<file path="src/rtl/packer_pkg.sv">
`default_nettype none
// ============================================================================
// Module   : packer_pkg
// Brief    : Shared types and helpers for the nibble packer and its FIFO.
// Revision : 1.0 - initial release
// ============================================================================
package packer_pkg;

    localparam int NIB_W    = 4;
    localparam int MAX_NIBS = 8;
    localparam int MAX_W    = NIB_W * MAX_NIBS;

    typedef logic [NIB_W-1:0] nib_t;

    // Sized for the widest legal word; narrower configurations leave the top bits zero.
    typedef struct packed {
        logic [MAX_W-1:0] word;
        logic [3:0]       len;
    } entry_t;

    function automatic int idx_w(input int nibs);
        return (nibs < 2) ? 1 : $clog2(nibs);
    endfunction

endpackage
`default_nettype wire

</file>
<file path="src/rtl/packer_fifo2.sv">
`default_nettype none
// ============================================================================
// Module   : packer_fifo2
// Brief    : Two-entry word FIFO, push and pop allowed together at any fill.
// Revision : 1.0 - initial release
// ============================================================================
module packer_fifo2
    import packer_pkg::*;
(
    input  logic       CLK,
    input  logic       RST_N,
    input  logic       i_push,
    input  entry_t     i_data,
    input  logic       i_pop,
    output entry_t     o_head,
    output logic [1:0] o_count
);

    entry_t     r_mem [2];
    logic       r_rd_ptr;
    logic       r_wr_ptr;
    logic [1:0] r_count;
    logic       w_do_pop;
    logic       w_do_push;

    // A pop on a full FIFO frees the slot the simultaneous push lands in.
    assign w_do_pop  = i_pop && (r_count != 2'd0);
    assign w_do_push = i_push && ((r_count != 2'd2) || w_do_pop);

    always_ff @(posedge CLK or negedge RST_N) begin
        if (!RST_N) begin
            r_rd_ptr <= 1'b0;
            r_wr_ptr <= 1'b0;
            r_count  <= 2'd0;
        end else begin
            if (w_do_push) r_wr_ptr <= ~r_wr_ptr;
            if (w_do_pop)  r_rd_ptr <= ~r_rd_ptr;
            case ({w_do_push, w_do_pop})
                2'b10:   r_count <= r_count + 2'd1;
                2'b01:   r_count <= r_count - 2'd1;
                default: r_count <= r_count;
            endcase
        end
    end

    always_ff @(posedge CLK) begin
        if (w_do_push) r_mem[r_wr_ptr] <= i_data;
    end

    assign o_head  = (r_count != 2'd0) ? r_mem[r_rd_ptr] : '0;
    assign o_count = r_count;

endmodule
`default_nettype wire

</file>
<file path="src/rtl/nibble_packer.sv">
`default_nettype none
// ============================================================================
// Module   : nibble_packer
// Brief    : Packs upstream nibbles LSB-first into words, with flush of partials.
// Revision : 1.0 - initial release
// ============================================================================
module nibble_packer
    import packer_pkg::*;
#(
    parameter  int NIBS = 4,
    localparam int W    = NIB_W * NIBS
) (
    input  logic         CLK,
    input  logic         RST_N,
    input  nib_t         nib_data,
    input  logic         nib_valid,
    output logic         nib_take,
    input  logic         EN_flush,
    output logic         RDY_flush,
    input  logic         EN_word,
    output logic [W-1:0] word,
    output logic [3:0]   word_len,
    output logic         RDY_word,
    output logic [7:0]   overflow_cnt
);

    localparam int                 c_cnt_w    = idx_w(NIBS);
    localparam logic [c_cnt_w-1:0] c_last     = c_cnt_w'(NIBS - 1);
    localparam logic [c_cnt_w-1:0] c_one      = c_cnt_w'(1);
    localparam logic [3:0]         c_full_len = 4'(NIBS);

    logic [W-1:0]       r_acc;
    logic [c_cnt_w-1:0] r_cnt;
    logic [7:0]         r_ovf;

    logic [1:0]         w_fifo_cnt;
    entry_t             w_head;
    entry_t             w_push_entry;
    logic               w_push;
    logic [W-1:0]       w_merged;
    logic [W-1:0]       w_push_word;
    logic [3:0]         w_push_len;
    logic               w_can_push;
    logic               w_flush_ok;
    logic               w_last;

    assign w_last     = (r_cnt == c_last);
    assign w_can_push = (w_fifo_cnt != 2'd2) || EN_word;
    assign nib_take   = nib_valid && (!w_last || w_can_push);
    assign RDY_flush  = (w_fifo_cnt != 2'd2);
    assign w_flush_ok = EN_flush && RDY_flush;

    // The incoming nibble is merged before any flush so one push covers both.
    always_comb begin
        w_merged    = r_acc;
        w_push      = 1'b0;
        w_push_word = '0;
        w_push_len  = 4'd0;
        if (nib_take) w_merged[NIB_W*r_cnt +: NIB_W] = nib_data;
        if (nib_take && w_last) begin
            w_push      = 1'b1;
            w_push_word = w_merged;
            w_push_len  = c_full_len;
        end else if (w_flush_ok && nib_take) begin
            w_push      = 1'b1;
            w_push_word = w_merged;
            w_push_len  = 4'(r_cnt) + 4'd1;
        end else if (w_flush_ok && (r_cnt != '0)) begin
            w_push      = 1'b1;
            w_push_word = r_acc;
            w_push_len  = 4'(r_cnt);
        end
    end

    assign w_push_entry.word = MAX_W'(w_push_word);
    assign w_push_entry.len  = w_push_len;

    always_ff @(posedge CLK or negedge RST_N) begin
        if (!RST_N) begin
            r_acc <= '0;
            r_cnt <= '0;
            r_ovf <= 8'd0;
        end else begin
            if (w_push) begin
                r_acc <= '0;
                r_cnt <= '0;
            end else if (nib_take) begin
                r_acc <= w_merged;
                r_cnt <= r_cnt + c_one;
            end
            if (EN_flush && !RDY_flush && (r_ovf != 8'hFF)) r_ovf <= r_ovf + 8'd1;
        end
    end

    packer_fifo2 u_fifo (
        .CLK     (CLK),
        .RST_N   (RST_N),
        .i_push  (w_push),
        .i_data  (w_push_entry),
        .i_pop   (EN_word),
        .o_head  (w_head),
        .o_count (w_fifo_cnt)
    );

    generate
        if (W < MAX_W) begin : g_hi_bits
            logic w_unused_hi;
            assign w_unused_hi = |w_head.word[MAX_W-1:W];
        end
    endgenerate

    assign word         = w_head.word[W-1:0];
    assign word_len     = w_head.len;
    assign RDY_word     = (w_fifo_cnt != 2'd0);
    assign overflow_cnt = r_ovf;

endmodule
`default_nettype wire
</file>
<file path="config.mk">
export PLATFORM = ihp-sg13g2
export DESIGN_NAME = nibble_packer
export DESIGN_NICKNAME = d
export VERILOG_FILES = /design/src/rtl/packer_pkg.sv /design/src/rtl/packer_fifo2.sv /design/src/rtl/nibble_packer.sv
export SDC_FILE = /design/constraint.sdc
export NUM_CORES = 1
export LEC_CHECK = 0
export BUFFER_PORTS_ARGS = -buffer_cell sg13g2_buf_2
export CORE_MARGIN = 24
export CORE_UTILIZATION = 35
export DETAILED_ROUTE_END_ITERATION = 8
export GPL_TIMING_DRIVEN = 0
export PLACE_DENSITY_LB_ADDON = 0.2
export SLEW_MARGIN = 20
export SYNTH_ARGS = -nofsm -noshare
export SYNTH_HDL_FRONTEND = slang
export SYNTH_HIERARCHICAL = 1
export SYNTH_SLANG_ARGS = --single-unit
</file>
<file path="constraint.sdc">
create_clock -name CLK -period 3.45 [get_ports CLK]
set_input_delay 0.1725 -clock CLK [delete_from_list [all_inputs] [get_ports CLK]]
set_output_delay 0.1725 -clock CLK [all_outputs]
set_load 0.1 [all_outputs]
</file>
<file path="ihp-sg13g2_excerpts/config.mk">
# From ihp-sg13g2/config.mk (excerpt)
# A value set with ?= is a default, which the design's own settings replace.
export DONT_USE_CELLS += \
sg13g2_lgcp_1 \
sg13g2_sighold \
sg13g2_slgcp_1 \
sg13g2_dfrbp_2
export MIN_ROUTING_LAYER    ?= Metal2
export MAX_ROUTING_LAYER    ?= Metal5
</file>
<file path="ihp-sg13g2_excerpts/tech.lef">
# From ihp-sg13g2/lef/sg13g2_tech.lef (excerpt)
LAYER Metal1
  TYPE ROUTING ;
  DIRECTION HORIZONTAL ;
  PITCH 0.42 ;
  WIDTH 0.16 ;
END Metal1
LAYER Metal2
  TYPE ROUTING ;
  DIRECTION VERTICAL ;
  PITCH 0.48 ;
  WIDTH 0.20 ;
END Metal2
LAYER Metal3
  TYPE ROUTING ;
  DIRECTION HORIZONTAL ;
  PITCH 0.42 ;
  WIDTH 0.20 ;
END Metal3
LAYER Metal4
  TYPE ROUTING ;
  DIRECTION VERTICAL ;
  PITCH 0.48 ;
  WIDTH 0.20 ;
END Metal4
LAYER Metal5
  TYPE ROUTING ;
  DIRECTION HORIZONTAL ;
  PITCH 0.42 ;
  WIDTH 0.20 ;
END Metal5
# From ihp-sg13g2/lef/sg13g2_stdcell.lef (excerpt)
SITE CoreSite
  CLASS CORE ;
  SIZE 0.48 BY 3.78 ;
END CoreSite
</file>
<file path="ihp-sg13g2_excerpts/setRC.tcl">
# From ihp-sg13g2/setRC.tcl (excerpt)
# Resistance in kohm and capacitance in pF, per um of wire. Final timing uses extracted values instead.
set_layer_rc -layer Metal2 -resistance 2.53519E-03 -capacitance 1.69121E-04
set_layer_rc -layer Metal3 -resistance 1.54329E-03 -capacitance 1.82832E-04
set_layer_rc -layer Metal4 -resistance 6.31424E-04 -capacitance 1.66454E-04
set_layer_rc -layer Metal5 -resistance 6.84051E-04 -capacitance 8.57431E-05
set_wire_rc -signal -resistance 2.07259E-03 -capacitance 1.73072E-04
set_wire_rc -clock -resistance 2.48603E-03 -capacitance 1.44812E-04
</file>
<file path="ihp-sg13g2_excerpts/cells.lib">
/* An excerpt, not the whole library; the values are those that the flow read. Cells: for some kinds
   of gate, the type with the most total area after synthesis (run 1). Some cells of the worst setup
   path after layout (run 1) are included. Some of that path's arcs have their delay table, with
   only the index points near the path's slews and loads. Other cells, attributes and tables are
   omitted. */
/* ihp-sg13g2/lib/sg13g2_stdcell_typ_1p20V_25C.lib */
library (sg13g2_stdcell_typ_1p20V_25C) {
  delay_model : table_lookup;
  capacitive_load_unit (1,pf);
  leakage_power_unit : "1pW";
  time_unit : "1ns";
  voltage_unit : "1V";
  nom_temperature : 25;
  nom_voltage : 1.2;
  operating_conditions (sg13g2_stdcell_typ_1p20V_25C) {
    process : 1;
    temperature : 25;
    voltage : 1.2;
  }
  lu_table_template (TIMING_DELAY_7x7ds1) {
    variable_1 : input_net_transition;
    variable_2 : total_output_net_capacitance;
  }
  cell (sg13g2_a21oi_1) {
    area : 9.072;
    cell_leakage_power : 114.477;
    pin (Y) {
      direction : "output";
      function : "!((A1*A2)+B1)";
    }
    pin (A1) {
      direction : "input";
      capacitance : 0.00301392;
    }
    pin (A2) {
      direction : "input";
      capacitance : 0.00304949;
    }
    pin (B1) {
      direction : "input";
      capacitance : 0.00287829;
    }
  }
  cell (sg13g2_a21oi_2) {
    area : 14.5152;
    pin (Y) {
      direction : "output";
      function : "!((A1*A2)+B1)";
      timing () {
        related_pin : "A2";
        timing_sense : negative_unate;
        timing_type : combinational;
        cell_rise (TIMING_DELAY_7x7ds1) {
          index_1 ("0.0186, 0.0966, 0.174");
          index_2 ("0.001, 0.0468");
          values ( \
            "0.0509954, 0.185723", \
            "0.0785486, 0.218856", \
            "0.0945351, 0.246691" \
          );
        }
      }
    }
    pin (A1) {
      direction : "input";
      capacitance : 0.00581304;
    }
    pin (A2) {
      direction : "input";
      capacitance : 0.00608028;
    }
    pin (B1) {
      direction : "input";
      capacitance : 0.00564011;
    }
  }
  cell (sg13g2_and2_1) {
    area : 9.072;
    pin (X) {
      direction : "output";
      function : "(A*B)";
      timing () {
        related_pin : "B";
        timing_sense : positive_unate;
        timing_type : combinational;
        cell_fall (TIMING_DELAY_7x7ds1) {
          index_1 ("0.0966, 0.174");
          index_2 ("0.001, 0.0234");
          values ( \
            "0.0973659, 0.155017", \
            "0.120862, 0.179861" \
          );
        }
      }
    }
    pin (A) {
      direction : "input";
      capacitance : 0.00254256;
    }
    pin (B) {
      direction : "input";
      capacitance : 0.00253612;
    }
  }
  cell (sg13g2_buf_1) {
    area : 7.2576;
    pin (X) {
      direction : "output";
      function : "A";
      timing () {
        related_pin : "A";
        timing_sense : positive_unate;
        timing_type : combinational;
        cell_rise (TIMING_DELAY_7x7ds1) {
          index_1 ("0.0186, 0.0966");
          index_2 ("0.0234, 0.039, 0.0648, 0.108");
          values ( \
            "0.115315, 0.158891, 0.230819, 0.350969", \
            "0.149228, 0.192875, 0.26469, 0.385024" \
          );
        }
      }
    }
    pin (A) {
      direction : "input";
      capacitance : 0.00226339;
    }
  }
  cell (sg13g2_dfrbpq_1) {
    area : 48.9888;
    cell_leakage_power : 510.516;
    pin (Q) {
      direction : "output";
      function : "IQ";
      timing () {
        related_pin : "CLK";
        timing_sense : non_unate;
        timing_type : rising_edge;
        cell_rise (TIMING_DELAY_7x7ds1) {
          index_1 ("0.0186, 0.0966");
          index_2 ("0.001, 0.0234");
          values ( \
            "0.156312, 0.221556", \
            "0.193883, 0.259702" \
          );
        }
      }
    }
    pin (CLK) {
      direction : "input";
      capacitance : 0.00276968;
    }
    pin (D) {
      direction : "input";
      capacitance : 0.00141962;
    }
    pin (RESET_B) {
      direction : "input";
      capacitance : 0.00508666;
    }
    ff (IQ,IQN) {
      clear : "RESET_B'";
      clocked_on : "CLK";
      next_state : "D";
    }
  }
  cell (sg13g2_inv_8) {
    area : 18.144;
    pin (Y) {
      direction : "output";
      function : "!(A)";
      timing () {
        related_pin : "A";
        timing_sense : negative_unate;
        timing_type : combinational;
        cell_fall (TIMING_DELAY_7x7ds1) {
          index_1 ("0.174, 0.3294, 0.6408");
          index_2 ("0.001, 0.1872");
          values ( \
            "0.0387197, 0.151832", \
            "0.0482215, 0.202612", \
            "0.0610033, 0.277622" \
          );
        }
      }
    }
    pin (A) {
      direction : "input";
      capacitance : 0.0224507;
    }
  }
  cell (sg13g2_mux2_1) {
    area : 18.144;
    cell_leakage_power : 246.339;
    pin (X) {
      direction : "output";
      function : "(!S*A0)+(S*A1)";
    }
    pin (A0) {
      direction : "input";
      capacitance : 0.00278055;
    }
    pin (A1) {
      direction : "input";
      capacitance : 0.00288461;
    }
    pin (S) {
      direction : "input";
      capacitance : 0.00505031;
    }
  }
  cell (sg13g2_nand2_1) {
    area : 7.2576;
    cell_leakage_power : 81.2456;
    pin (Y) {
      direction : "output";
      function : "!(A*B)";
    }
    pin (A) {
      direction : "input";
      capacitance : 0.00288593;
    }
    pin (B) {
      direction : "input";
      capacitance : 0.00297812;
    }
  }
  cell (sg13g2_nand3b_1) {
    area : 12.7008;
    pin (Y) {
      direction : "output";
      function : "!(!A_N*B*C)";
      timing () {
        related_pin : "A_N";
        timing_sense : positive_unate;
        timing_type : combinational;
        cell_rise (TIMING_DELAY_7x7ds1) {
          index_1 ("0.0186, 0.0966, 0.174, 0.3294");
          index_2 ("0.001, 0.0234");
          values ( \
            "0.0549079, 0.1195", \
            "0.088347, 0.153572", \
            "0.109583, 0.17525", \
            "0.139806, 0.207043" \
          );
        }
      }
    }
    pin (A_N) {
      direction : "input";
      capacitance : 0.00222256;
    }
    pin (B) {
      direction : "input";
      capacitance : 0.00297309;
    }
    pin (C) {
      direction : "input";
      capacitance : 0.00298984;
    }
  }
}
</file>
# Cells and area after synthesis (run 1), for the excerpt's cell types

Instances and area:

| library cell     | number | area of all instances (um2) |
|---|---|---|
| dfrbpq_1         | 102    | 4996.9 |
| mux2_1           | 64     | 1161.2 |
| nand2_1          | 74     | 537.1 |
| a21oi_1          | 47     | 426.4 |
| buf_1            | 16     | 116.1 |
| nand3b_1         | 6      | 76.2 |
| and2_1           | 2      | 18.1 |
| inv_8            | 1      | 18.1 |
| a21oi_2          | 1      | 14.5 |
| other types (29) | 191    | 2365.5 |
| all cells        | 504    | 9730.1 |

# Worst setup path after layout (run 1), arc by arc

Loads are pin plus wire capacitance. Wire resistance can move a delay away from a plain table lookup.

Path kind: register to register
Launch clock arrival: 0.2956 ns

Arcs:

| library cell | timing arc | transitions  | wire delay to the input (ns) | slew at the input (ns) | fanout | load (pF) | cell delay (ns) |
|---|---|---|---|---|---|---|---|
| dfrbpq_1     | CLK -> Q   | rise -> rise | 0.0000                       | 0.0274                 | 2      | 0.0089    | 0.1836 |
| buf_1        | A -> X     | rise -> rise | 0.0001                       | 0.0460                 | 8      | 0.0345    | 0.1579 |
| nor2b_2      | B_N -> Y   | rise -> rise | 0.0006                       | 0.1461                 | 1      | 0.0098    | 0.1587 |
| buf_8        | A -> X     | rise -> rise | 0.0001                       | 0.0697                 | 3      | 0.0153    | 0.0862 |
| buf_1        | A -> X     | rise -> rise | 0.0002                       | 0.0234                 | 8      | 0.0626    | 0.2260 |
| inv_8        | A -> Y     | rise -> fall | 0.0012                       | 0.2590                 | 6      | 0.0343    | 0.0681 |
| a21oi_2      | A2 -> Y    | fall -> rise | 0.0002                       | 0.0510                 | 2      | 0.0115    | 0.0939 |
| buf_1        | A -> X     | rise -> rise | 0.0001                       | 0.0730                 | 8      | 0.0338    | 0.1679 |
| nand3b_1     | A_N -> Y   | rise -> rise | 0.0001                       | 0.1435                 | 1      | 0.0092    | 0.1253 |
| buf_8        | A -> X     | rise -> rise | 0.0000                       | 0.0780                 | 8      | 0.0570    | 0.1065 |
| buf_16       | A -> X     | rise -> rise | 0.0008                       | 0.0421                 | 3      | 0.0174    | 0.0706 |
| nand2_1      | B -> Y     | rise -> fall | 0.0001                       | 0.0194                 | 7      | 0.0285    | 0.1491 |
| and2_1       | B -> X     | fall -> fall | 0.0003                       | 0.1690                 | 1      | 0.0038    | 0.1267 |
| o21ai_1      | B1 -> Y    | fall -> rise | 0.0000                       | 0.0274                 | 1      | 0.0102    | 0.0618 |
| buf_8        | A -> X     | rise -> rise | 0.0001                       | 0.1358                 | 7      | 0.0907    | 0.1412 |
| buf_16       | A -> X     | rise -> rise | 0.0026                       | 0.0603                 | 3      | 0.0183    | 0.0795 |
| buf_1        | A -> X     | rise -> rise | 0.0000                       | 0.0205                 | 8      | 0.0635    | 0.2274 |
| mux2_1       | S -> X     | rise -> fall | 0.0007                       | 0.2626                 | 1      | 0.0022    | 0.2142 |

Data arrival time: 2.7474 ns
Data required time: 3.6238 ns
Setup slack: 0.8764 ns

==> metrics.md, run 1 <==
| Metric | Value |
|---|---|
| Outcome | `complete, but fails checks` |
| Failing checks | `max-fanout violations` |
| H-tree depth | `4` |
| DRC violations left | `0` |
| Placed Cells | `490` |
| Final max-slew violation count | `0` |
| Total grt overflow | `0` |
| Routed Antenna Nets | `0` |
| CTS tree | `done` |
| Syn Inst Count | `388` |
| CTS resizes | `0` |
| Largest fanout on the critical path | `8` |
| Metal3 global-route usage | `under 10%` |
| Ant. Diodes | `0` |
| Leak Pwr | `about 720 nW` |
| Vias per inst | `a little under 6` |
| Reg clk slew, reported paths | `around 30 ps` |
| Antenna violations before repair | `0` |
| Power Dens Cells | `slightly above 400 nW/µm²` |
| Die Span X | `roughly 190 µm` |
| RSZ-0062 raised after global routing | `no` |
| GR Layer Usage Metal4 | `0.0738%` |
| Layout area overhead | `22.9%` |
| Startpoint types | `register` |
| Metal2 Track Usage GR | `13.5%` |
| Core Util, Final | `between 40 and 50%` |
| Pins over their fanout limit | `1` |
| Fillers | `about 1,200` |
| Num CTS Buffers | `17` |
| Core area | `roughly 19,000 µm²` |
| Final worst path period share | `74.6%` |
| Most used cell, CP | `buf_1` |
| Power, Total | `about 3.6 mW` |
| Top delay family on crit path | `buffers and inverters` |
| Die Y | `~190 µm` |
| Final worst path period need | `2570 ps` |
| Crit path capture type | `register` |
| Design area | `just under 9000 µm²` |
| GR peak layer | `Metal2` |
| Row cnt | `36` |
| Final Setup Violations | `0` |
| Worst hold margin | `just over 100 ps` |
| Total track usage | `roughly 5.5%` |
| Die area | `between 30,000 and 40,000 µm²` |
| IO Count | `40` |
| Iter 0 DRT Violations | `~170` |
| Fin Setup TNS | `0 ps` |
| Largest net degree at the start of global routing | `17` |
| Vias in the first global route | `between 3,000 and 4,000` |
| Tap cells | `0` |
| CP Class | `reg2reg` |
| Finished Layout Cells | `a little over 500` |
| Worst path required time | `approximately 3600 ps` |
| Clock tree buffer depth | `2` |
| Worst path buffer plus inverter count | `10` |
| Max Fclk | `between 300 and 400 MHz` |
| Relative slew slack | `a little over four fifths` |
| Port buffer count | `38` |
| Avg WL per Cell | `approximately 27 µm` |
| Ys Warns | `4` |
| Layout Nets | `approximately 520` |
| Clock sinks | `70` |
| Worst Path Arrival | `between 2000 and 3000 ps` |
| CP cell instances | `buf_1, nor2b_2, buf_8, buf_1, inv_8, a21oi_2, buf_1, nand3b_1, buf_8, buf_16, nand2_1, and2_1, o21ai_1, buf_8, buf_16, buf_1, mux2_1` |
| Final setup margin | `between 800 and 900 ps` |
| Initial core utilization | `36.6%` |
| Worst vdd rail ir drop | `about 0.0046 V` |
| Slew at the pin closest to its max-slew limit | `~400 ps` |
| Fin. Hold Viols | `0` |
| DR vias | `3,077` |
| Area of the multi-input gates | `2980 µm²` |
| WL final | `about 14,000 µm` |
| Pre-CTS WS | `between 800 and 900 ps` |
| CP max stage cell | `buf_1` |
| Crit path largest cell delay | `230 ps` |
| Placed cell area | `between 7000 and 8000 µm²` |
| CTS root buffer | `buf_8` |
| First-pass GRT wire length | `~22,000 µm` |
| GP Congestion | `between 0.4 and 0.5` |
| Share of layout cells above drive strength 1 | `roughly 16%` |
| Hold/Removal Path Class | `in2reg` |
| Final Skew | `around 11 ps` |
| Worst-Skew Late Latency | `about 300 ps` |
| Synth Area per Inst | `roughly 18 µm²` |
| Post-CTS Setup Bufs | `0` |
| Cts-stage hold buffer count | `0` |
| Max-cap violations | `0` |
| Register area | `3430 µm²` |
| Post-synthesis cell area | `7060 µm²` |
| DP HPWL | `10,500 µm` |
| TritonRoute pass-1 iters | `4` |
[flip-flops by register name (all words and copies together) (netlist names)]
signal,cells
u_fifo/r_mem,40
overflow_cnt,8
u_fifo/r_rd_ptr,1
r_acc,16
u_fifo/o_count,2
u_fifo/r_wr_ptr,1
r_cnt,2
[worst min-delay path, stage by stage]
cell	delay [ps]
buf_2	110
nand2_1	50
o21ai_1	40
[worst paths after layout]
check                                     end              start  slack, ps  depth (start not counted)
max                        u_fifo/r_mem[1][9]  u_fifo/o_count[1]        880                         17
min                                  r_acc[4]        nib_data[0]        100                          3
max reg2reg                u_fifo/r_mem[1][9]  u_fifo/o_count[1]        880                         17
min reg2reg                         r_acc[12]          r_acc[12]        300                          1
max in group asynchronous     overflow_cnt[1]              RST_N       2850                          3
min in group asynchronous            r_cnt[0]              RST_N        310                          2
[cell type report]
| cell class | count | area share [%] |
|---|---|---|
| flip-flops and latches | 70 | 39.5 |
| multi-input cells | 277 | 34.4 |
| clock buffers | 17 | 8.64 |
| plain buffers | 29 | 6.49 |
| repair buffers | 62 | 5.98 |
| tie cells | 42 | 3.52 |
| inverters | 10 | 0.774 |
| clock inverters | 10 | 0.628 |
[where the power goes]
group	internal (mW)	switching (mW)	total, mW
clock network	0.702	0.295	0.997
logic	0.444	0.657	1.10
registers	1.38	0.0777	1.46
total	2.53	1.03	3.56
[per-layer routing]
metal,wire length (µm),vias to the layer above
Metal5,0,-
Metal4,397,0
Metal3,6280,64
Metal2,7200,1393
Metal1,-,1620
[layout by cell type (no fill, tap or decap), types with 9 or more instances in the layout]
cell type / count
dfrbpq_1: 70
buf_1: 38
nand2b_1: 25
nand2_1: 58
a221oi_1: 9
inv_1: 19
a21oi_1: 31
buf_16: 22
nor2_1: 13
a22oi_1: 13
buf_2: 39
tiehi: 40
nand3_1: 11
mux2_1: 39
o21ai_1: 33
No activity file was read; power rests on OpenSTA's default activity.
==> run 2, diff against run 1 <==
ABC_AREA = 1   (was default)
clock period = 2.5 ns   (was 3.45 ns; I/O delays follow)
==> run 2 against run 1 <==
Compared with the run above: first-iteration DRC count decreased by 31%; utilization decreased by 0.63 points; routed wire length increased by 4.8%; count of clock-buffer cells in the layout unchanged; critical endpoint is now u_fifo/r_mem[1][12]; power increased by 50%; the run still ends with max-fanout violations unresolved; setup slack got worse by 270 ps; synthesized area increased by 3.8%; largest power group unchanged.
==> metrics.md, run 2 <==
| Metric | Value |
|---|---|
| Fin. Hold Viols | `0 (unchanged)` |
| Vias per inst | `5.51 (-7.4%)` |
| Worst Path Arrival | `2070 ps (-680 ps)` |
| Worst-Skew Late Latency | `290 ps (about the same)` |
| Synth Area per Inst | `14.5 µm² (-20%)` |
| CTS tree | `done` |
| CTS root buffer | `buf_8` |
| Cts-stage hold buffer count | `0 (unchanged)` |
| Final Skew | `3.20 ps (-8.20 ps)` |
| Die Y | `193 µm (+1.4%)` |
| RSZ-0062 raised after global routing | `no` |
| Tap cells | `0 (unchanged)` |
| Biggest register | `u_fifo/r_mem` |
| IO Count | `40 (unchanged)` |
| Placed cell area | `8160 µm² (+3.7%)` |
| Failing checks | `max-fanout violations` |
| Routed Antenna Nets | `0 (unchanged)` |
| Relative slew slack | `88.4% (+4.1 points)` |
| Avg WL per Cell | `22.8 µm (-15%)` |
| Worst vdd rail ir drop | `0.00764 V (+66%)` |
| CP max stage cell | `dfrbpq_1` |
| Max Fclk | `529 MHz (+36%)` |
| Hold/Removal Path Class | `in2async` |
| Sw Pwr | `1.91 mW (+86%)` |
| Final worst path period need | `1890 ps (-684 ps)` |
| Clock power share | `25.8% (-2.2 points)` |
| Area of the multi-input gates | `2920 µm² (-2.3%)` |
| Vias in the first global route | `3,665 (+10%)` |
| Core area | `20,200 µm² (+4.9%)` |
| Post-CTS Setup Bufs | `0 (unchanged)` |
| Metal4 wire len | `226 µm (-43%)` |
| Share of layout cells above drive strength 1 | `17.4% (+1.4 points)` |
| WL final | `14,500 µm (+4.8%)` |
| Final Setup Violations | `0 (unchanged)` |
| Layout area overhead | `22.4%` |
| Internal power | `3.40 mW (+35%)` |
| Placed Cells | `610 (+24%)` |
| Top delay family on crit path | `buffers and inverters` |
| CTS resizes | `0 (unchanged)` |
| DR vias | `3,510 (+14%)` |
| Worst path buffer plus inverter count | `9 (-1)` |
| Crit path largest cell delay | `250 ps (+20 ps)` |
| Leak Pwr | `746 nW (+3.9%)` |
| Register area | `3430 µm² (unchanged)` |
| Die area | `37,100 µm² (+2.8%)` |
| Post-synthesis cell area | `7320 µm² (+3.8%)` |
| Initial core utilization | `36.2% (-0.39 points)` |
| Finished Layout Cells | `637 (+23%)` |
| First-pass GRT wire length | `23,100 µm (+4.3%)` |
| Slew at the pin closest to its max-slew limit | `290 ps (-102 ps)` |
| DRC violations left | `0 (unchanged)` |
| Antenna violations before repair | `0 (unchanged)` |
| TritonRoute pass-1 iters | `4 (unchanged)` |
| Most used cell, CP | `buf_8` |
| Design area | `8960 µm² (+3.4%)` |
| Ys Warns | `4 (unchanged)` |
| Syn Inst Count | `504 (+30%)` |
| Outcome | `complete, but fails checks` |
| Sw Share | `36.0% (+7.0 points)` |
| Combinational power share | `36.9% (+6.0 points)` |
| Largest net degree at the start of global routing | `17 (unchanged)` |
| Crit path capture type | `register` |
| Largest fanout on the critical path | `8 (unchanged)` |
| Layout Nets | `638 (+23%)` |
| DP HPWL | `11,500 µm (+10%)` |
| Num CTS Buffers | `17 (unchanged)` |
| Iter 0 DRT Violations | `114 (-31%)` |
| Core Util, Final | `44.4% (-0.63 points)` |
| Port buffer count | `38 (unchanged)` |
| Max-cap violations | `0 (unchanged)` |
| Most frequent cells in the layout | `nand2_1 (146), dfrbpq_1 (70), inv_1 (55), o21ai_1 (47), buf_2 (47)` |
| Startpoint types | `register` |
| Die Span X | `193 µm (+1.4%)` |
| Fillers | `1,266 (+9.7%)` |
| Total grt overflow | `0 (unchanged)` |
| Pins over their fanout limit | `1 (unchanged)` |
| CP cell instances | `nor2_2, inv_2, nand2_2, inv_4, nor2_2, o21ai_1, buf_4, buf_16, buf_8, nand3_1, buf_8, buf_1, buf_8, buf_1, nand2_1, nand2_1` |
| Reg clk slew, reported paths | `30 ps (about the same)` |
| Row cnt | `37 (+2.8%)` |
| Clock sinks | `70 (unchanged)` |
| Max FFs per register | `40 (unchanged)` |
| Most common cell after layout, fill and taps aside | `nand2_1` |
| Fin Setup TNS | `0 ps (unchanged)` |
| Register share of total power | `37.4% (-3.6 points)` |
| Final worst path period share | `75.6% (+1.0 points)` |
| H-tree depth | `4 (unchanged)` |
| GP Congestion | `0.469 (-4.1%)` |
| Routed wl Metal3 | `6700 µm (+6.8%)` |
| Wire length on Metal2 | `7610 µm (+5.7%)` |
| Final max-slew violation count | `0 (unchanged)` |
| Power Dens Cells | `593 nW/µm² (+45%)` |
| Total track usage | `5.53% (+0.055 points)` |
| Worst path required time | `2680 ps (-940 ps)` |
| Clock tree buffer depth | `2 (unchanged)` |
| Ant. Diodes | `0 (unchanged)` |
| CP Class | `reg2reg` |
run 2: final timing paths:
kind	from	end	slack, ps	depth (start not counted)
max in group asynchronous	RST_N	overflow_cnt[0]	1870	3
worst max-delay path	u_fifo/o_count[0]	u_fifo/r_mem[1][12]	610	16
min in group CLK	nib_valid	r_cnt[0]	80	3
worst min register to register	u_fifo/r_rd_ptr	u_fifo/r_rd_ptr	280	1
worst max register to register	u_fifo/o_count[0]	u_fifo/r_mem[1][12]	610	16
worst min-delay path	RST_N	r_acc[9]	40	1
run 2: routing by layer:
metal	vias up	share of wire, %	GRT usage, %
Metal5	-	0	0
Metal4	0	1.6	0
Metal3	47	46	9.10
Metal2	1571	52	13.5
Metal1	1892	-	-
run 2: power by group through the flow:
stage	Clock, mW	Combinational, mW	Sequential, mW
floorplan	0	1.47	2.05
global placement	0	1.90	1.99
detailed placement	0	1.98	2.00
CTS	1.40	1.98	1.99
global route	1.45	2.12	2.01
finish	1.37	1.96	1.99
run 2: metrics by stage:
step	power, mW	hold slack [ps]	worst slack (ps)
global placement	3.89	274	898
CTS	5.37	34.8	589
floorplan	3.52	222	929
finish	5.32	35.5	610
detailed placement	3.98	274	605
global route	5.58	47.5	469
run 2: final cells by class:
type,instances,share of cell area [%]
buffer,45,7.12
tie,42,3.40
inverter,54,3.62
multi-input combinational,333,32.5
sequential,70,38.3
clock buffer,17,8.36
clock inverter,10,0.607
timing repair buffer,66,6.11
run 2: worst reg2reg max path, delay by kind of cell (launching register included):
kind | cells | stage delay [ps]
AOI/OAI and AO/OA | 1 | 100
buffers and inverters | 9 | 980
DFF | 1 | 250
and+or+nand+nor | 6 | 430
==> run 3, diff against run 2 <==
clock period = 1.6 ns   (was 2.5 ns; I/O delays follow)
==> run 3 against run 2 <==
Compared with the run above: the run still ends with max-fanout violations unresolved; non-clock buffer count increased by 5; routed wire length up 0.17%; fmax up 24%; critical path depth fell by 1.
==> metrics.md, run 3 (synthesis gave the netlist of run 2 again) <==
| Metric | Value |
|---|---|
| Worst vdd rail ir drop | `0.0119 V (+55%)` |
| Routed Antenna Nets | `0 (unchanged)` |
| WL final | `14,600 µm (+0.17%)` |
| DRC violations left | `0 (unchanged)` |
| Worst path required time | `1770 ps (-910 ps)` |
| DR vias | `3,551 (+1.2%)` |
| Ant. Diodes | `0 (unchanged)` |
| TritonRoute pass-1 iters | `4 (unchanged)` |
| Slew at the pin closest to its max-slew limit | `284 ps (-5.96 ps)` |
| Leak Pwr | `742 nW (-0.53%)` |
| Outcome | `complete, but fails checks` |
| Share of layout cells above drive strength 1 | `19.0% (+1.6 points)` |
| Top delay family on crit path | `buffers and inverters` |
| Vias per inst | `5.53 (+0.38%)` |
| Clock tree buffer depth | `2 (unchanged)` |
| Max Used Layer | `Metal4` |
| Fin. Hold Viols | `0 (unchanged)` |
| Fillers | `1,257 (-0.71%)` |
| Combinational power share | `37.5% (+0.6 points)` |
| Iter 0 DRT Violations | `143 (+25%)` |
| Core area | `20,200 µm² (unchanged)` |
| Max FFs per register | `40 (unchanged)` |
| Clock sinks | `70 (unchanged)` |
| Final max-slew violation count | `0 (unchanged)` |
| Register-to-Register Path Depth | `15 (-1)` |
| Avg WL per Cell | `22.7 µm (-0.61%)` |
| Failing checks | `max-fanout violations` |
| Metal4 wire len | `479 µm (+110%)` |
| Sw Pwr | `2.99 mW (+56%)` |
| Internal power | `5.40 mW (+59%)` |
| Power, Total | `8.39 mW (+58%)` |
| CP max stage cell | `dfrbpq_2` |
| Num CTS Buffers | `17 (unchanged)` |
| Die Y | `193 µm (unchanged)` |
| Relative slew slack | `88.7% (+0.24 points)` |
| Most common cell after layout, fill and taps aside | `nand2_1` |
| First-pass GRT wire length | `23,200 µm (+0.34%)` |
| Final Setup Violations | `0 (unchanged)` |
| Routed wl Metal3 | `6690 µm (-0.18%)` |
| RSZ-0062 raised after global routing | `no` |
| Vias in the first global route | `3,682 (+0.46%)` |
| CP Class | `reg2reg` |
| Tap cells | `0 (unchanged)` |
| Most frequent cells in the layout | `nand2_1 (146), dfrbpq_1 (66), inv_1 (55), o21ai_1 (47), buf_2 (46)` |
| Die Span X | `193 µm (unchanged)` |
| Total grt overflow | `0 (unchanged)` |
| CTS root buffer | `buf_8` |
| Pins over their fanout limit | `1 (unchanged)` |
| Final Skew | `4.51 ps (+1.31 ps)` |
| GP Congestion | `0.469 (unchanged)` |
| Worst Path Arrival | `1700 ps (-370 ps)` |
| Core Util, Final | `44.9% (+0.58 points)` |
| Startpoint types | `register` |
| Clock power share | `25.5% (-0.3 points)` |
| Crit path capture type | `register` |
| Reg clk slew, reported paths | `30 ps (about the same)` |
| Die area | `37,100 µm² (unchanged)` |
| Layout area overhead | `24.0%` |
| Most used cell, CP | `buf_8` |
| Power Dens Cells | `924 nW/µm² (+56%)` |
| Initial core utilization | `36.2% (unchanged)` |
| Hold/Removal Path Class | `in2reg` |
| Max-cap violations | `0 (unchanged)` |
| IO Count | `40 (unchanged)` |
| Layout Nets | `643 (+0.78%)` |
| Worst hold margin | `33.6 ps (-1.88 ps)` |
| Crit path largest cell delay | `210 ps (-40 ps)` |
| Worst path buffer plus inverter count | `8 (-1)` |
| Biggest register | `u_fifo/r_mem` |
| Total track usage | `5.54% (+0.016 points)` |
| CTS tree | `done` |
| DP HPWL | `11,500 µm (unchanged)` |
| Levels on crit path | `15 (-1)` |
| Sw Share | `35.6% (-0.36 points)` |
| Largest net degree at the start of global routing | `17 (unchanged)` |
| Hold depth | `3` |
| H-tree depth | `4 (unchanged)` |
| CP cell instances | `nand2_2, inv_2, nand3_1, nand2_2, o21ai_1, buf_4, buf_16, buf_8, nand3_1, buf_8, buf_8, buf_8, buf_4, nand2_1, nand2_1` |
| Worst-Skew Late Latency | `290 ps (about the same)` |
| Largest fanout on the critical path | `8 (unchanged)` |
| Port buffer count | `38 (unchanged)` |
| Final worst path period need | `1530 ps (-363 ps)` |
| Wire length on Metal2 | `7390 µm (-2.8%)` |
| Final worst path period share | `95.4% (+20 points)` |
| Max Fclk | `655 MHz (+24%)` |
| Row cnt | `37 (unchanged)` |
| Antenna violations before repair | `0 (unchanged)` |
| Register share of total power | `37.0% (-0.4 points)` |
run 3: cell count changes in the layout (fill, tap and decap cells not counted):
cell	change
buf_1	-3
buf_2	-1
buf_4	+7
buf_8	+1
dfrbpq_1	-4
dfrbpq_2	+4
dlygate4sd3_1	+1
run 3: final timing paths:
check	end	startpoint	slack (ps)
worst max-delay path	u_fifo/r_mem[1][8]	r_cnt[0]	70
min in group asynchronous	r_acc[9]	RST_N	350
max in group asynchronous	overflow_cnt[0]	RST_N	650
worst max register to register	u_fifo/r_mem[1][8]	r_cnt[0]	70
worst min-delay path	r_cnt[0]	nib_valid	30
worst min register to register	u_fifo/r_rd_ptr	u_fifo/r_rd_ptr	280
run 3: cell type report:
cell class                      instances  area, µm²  share of cell area [%]
Inverter                               54        325                    3.58
Multi-Input combinational cell        333       2920                    32.1
Sequential cell                        70       3440                    37.8
Clock inverter                         10       54.4                   0.599
Timing Repair Buffer                   71        659                    7.25
Tie cell                               42        305                    3.36
Buffer                                 45        639                    7.03
Clock buffer                           17        749                    8.25
run 3: stage by stage:
stage	TNS (ps)	cells	area (µm²)	setup WS [ps]
2_1_floorplan	0	544	7610	29.3
3_3_place_gp	-2.16	582	7960	-1.54
3_5_place_dp	-4000	610	8160	-295
4_1_cts	0	640	9020	15.7
5_1_grt	0	642	9080	4.83
6_report	0	642	9080	73.1
run 3: per-layer routing:
metal | GRT usage, % | up-vias
Metal3 | 9.13 | 61
Metal4 | 0 | 0
Metal1 | - | 1904
Metal2 | 13.5 | 1586
Metal5 | 0 | -
run 3: worst min-delay path, cell delays in order:
cell     delay (ps)
buf_4            60
o21ai_1         110
nor2_1           40
run 3: repair_timing:
item | CTS | global route
setup endpoints to repair | 38 | 26
setup buffers | 2 | 2
gates resized for setup | 7 | 13
hold buffers | 1 | 0
endpoints found under the hold margin | 1 | 0
run 3: power groups by stage:
stage | registers, mW | clock network [mW] | logic (mW)
after floorplan | 3.21 | 0 | 2.29
after global placement | 3.11 | 0 | 2.96
after detailed placement | 3.13 | 0 | 3.09
after CTS | 3.11 | 2.19 | 3.13
after global routing | 3.14 | 2.27 | 3.41
final | 3.10 | 2.14 | 3.15
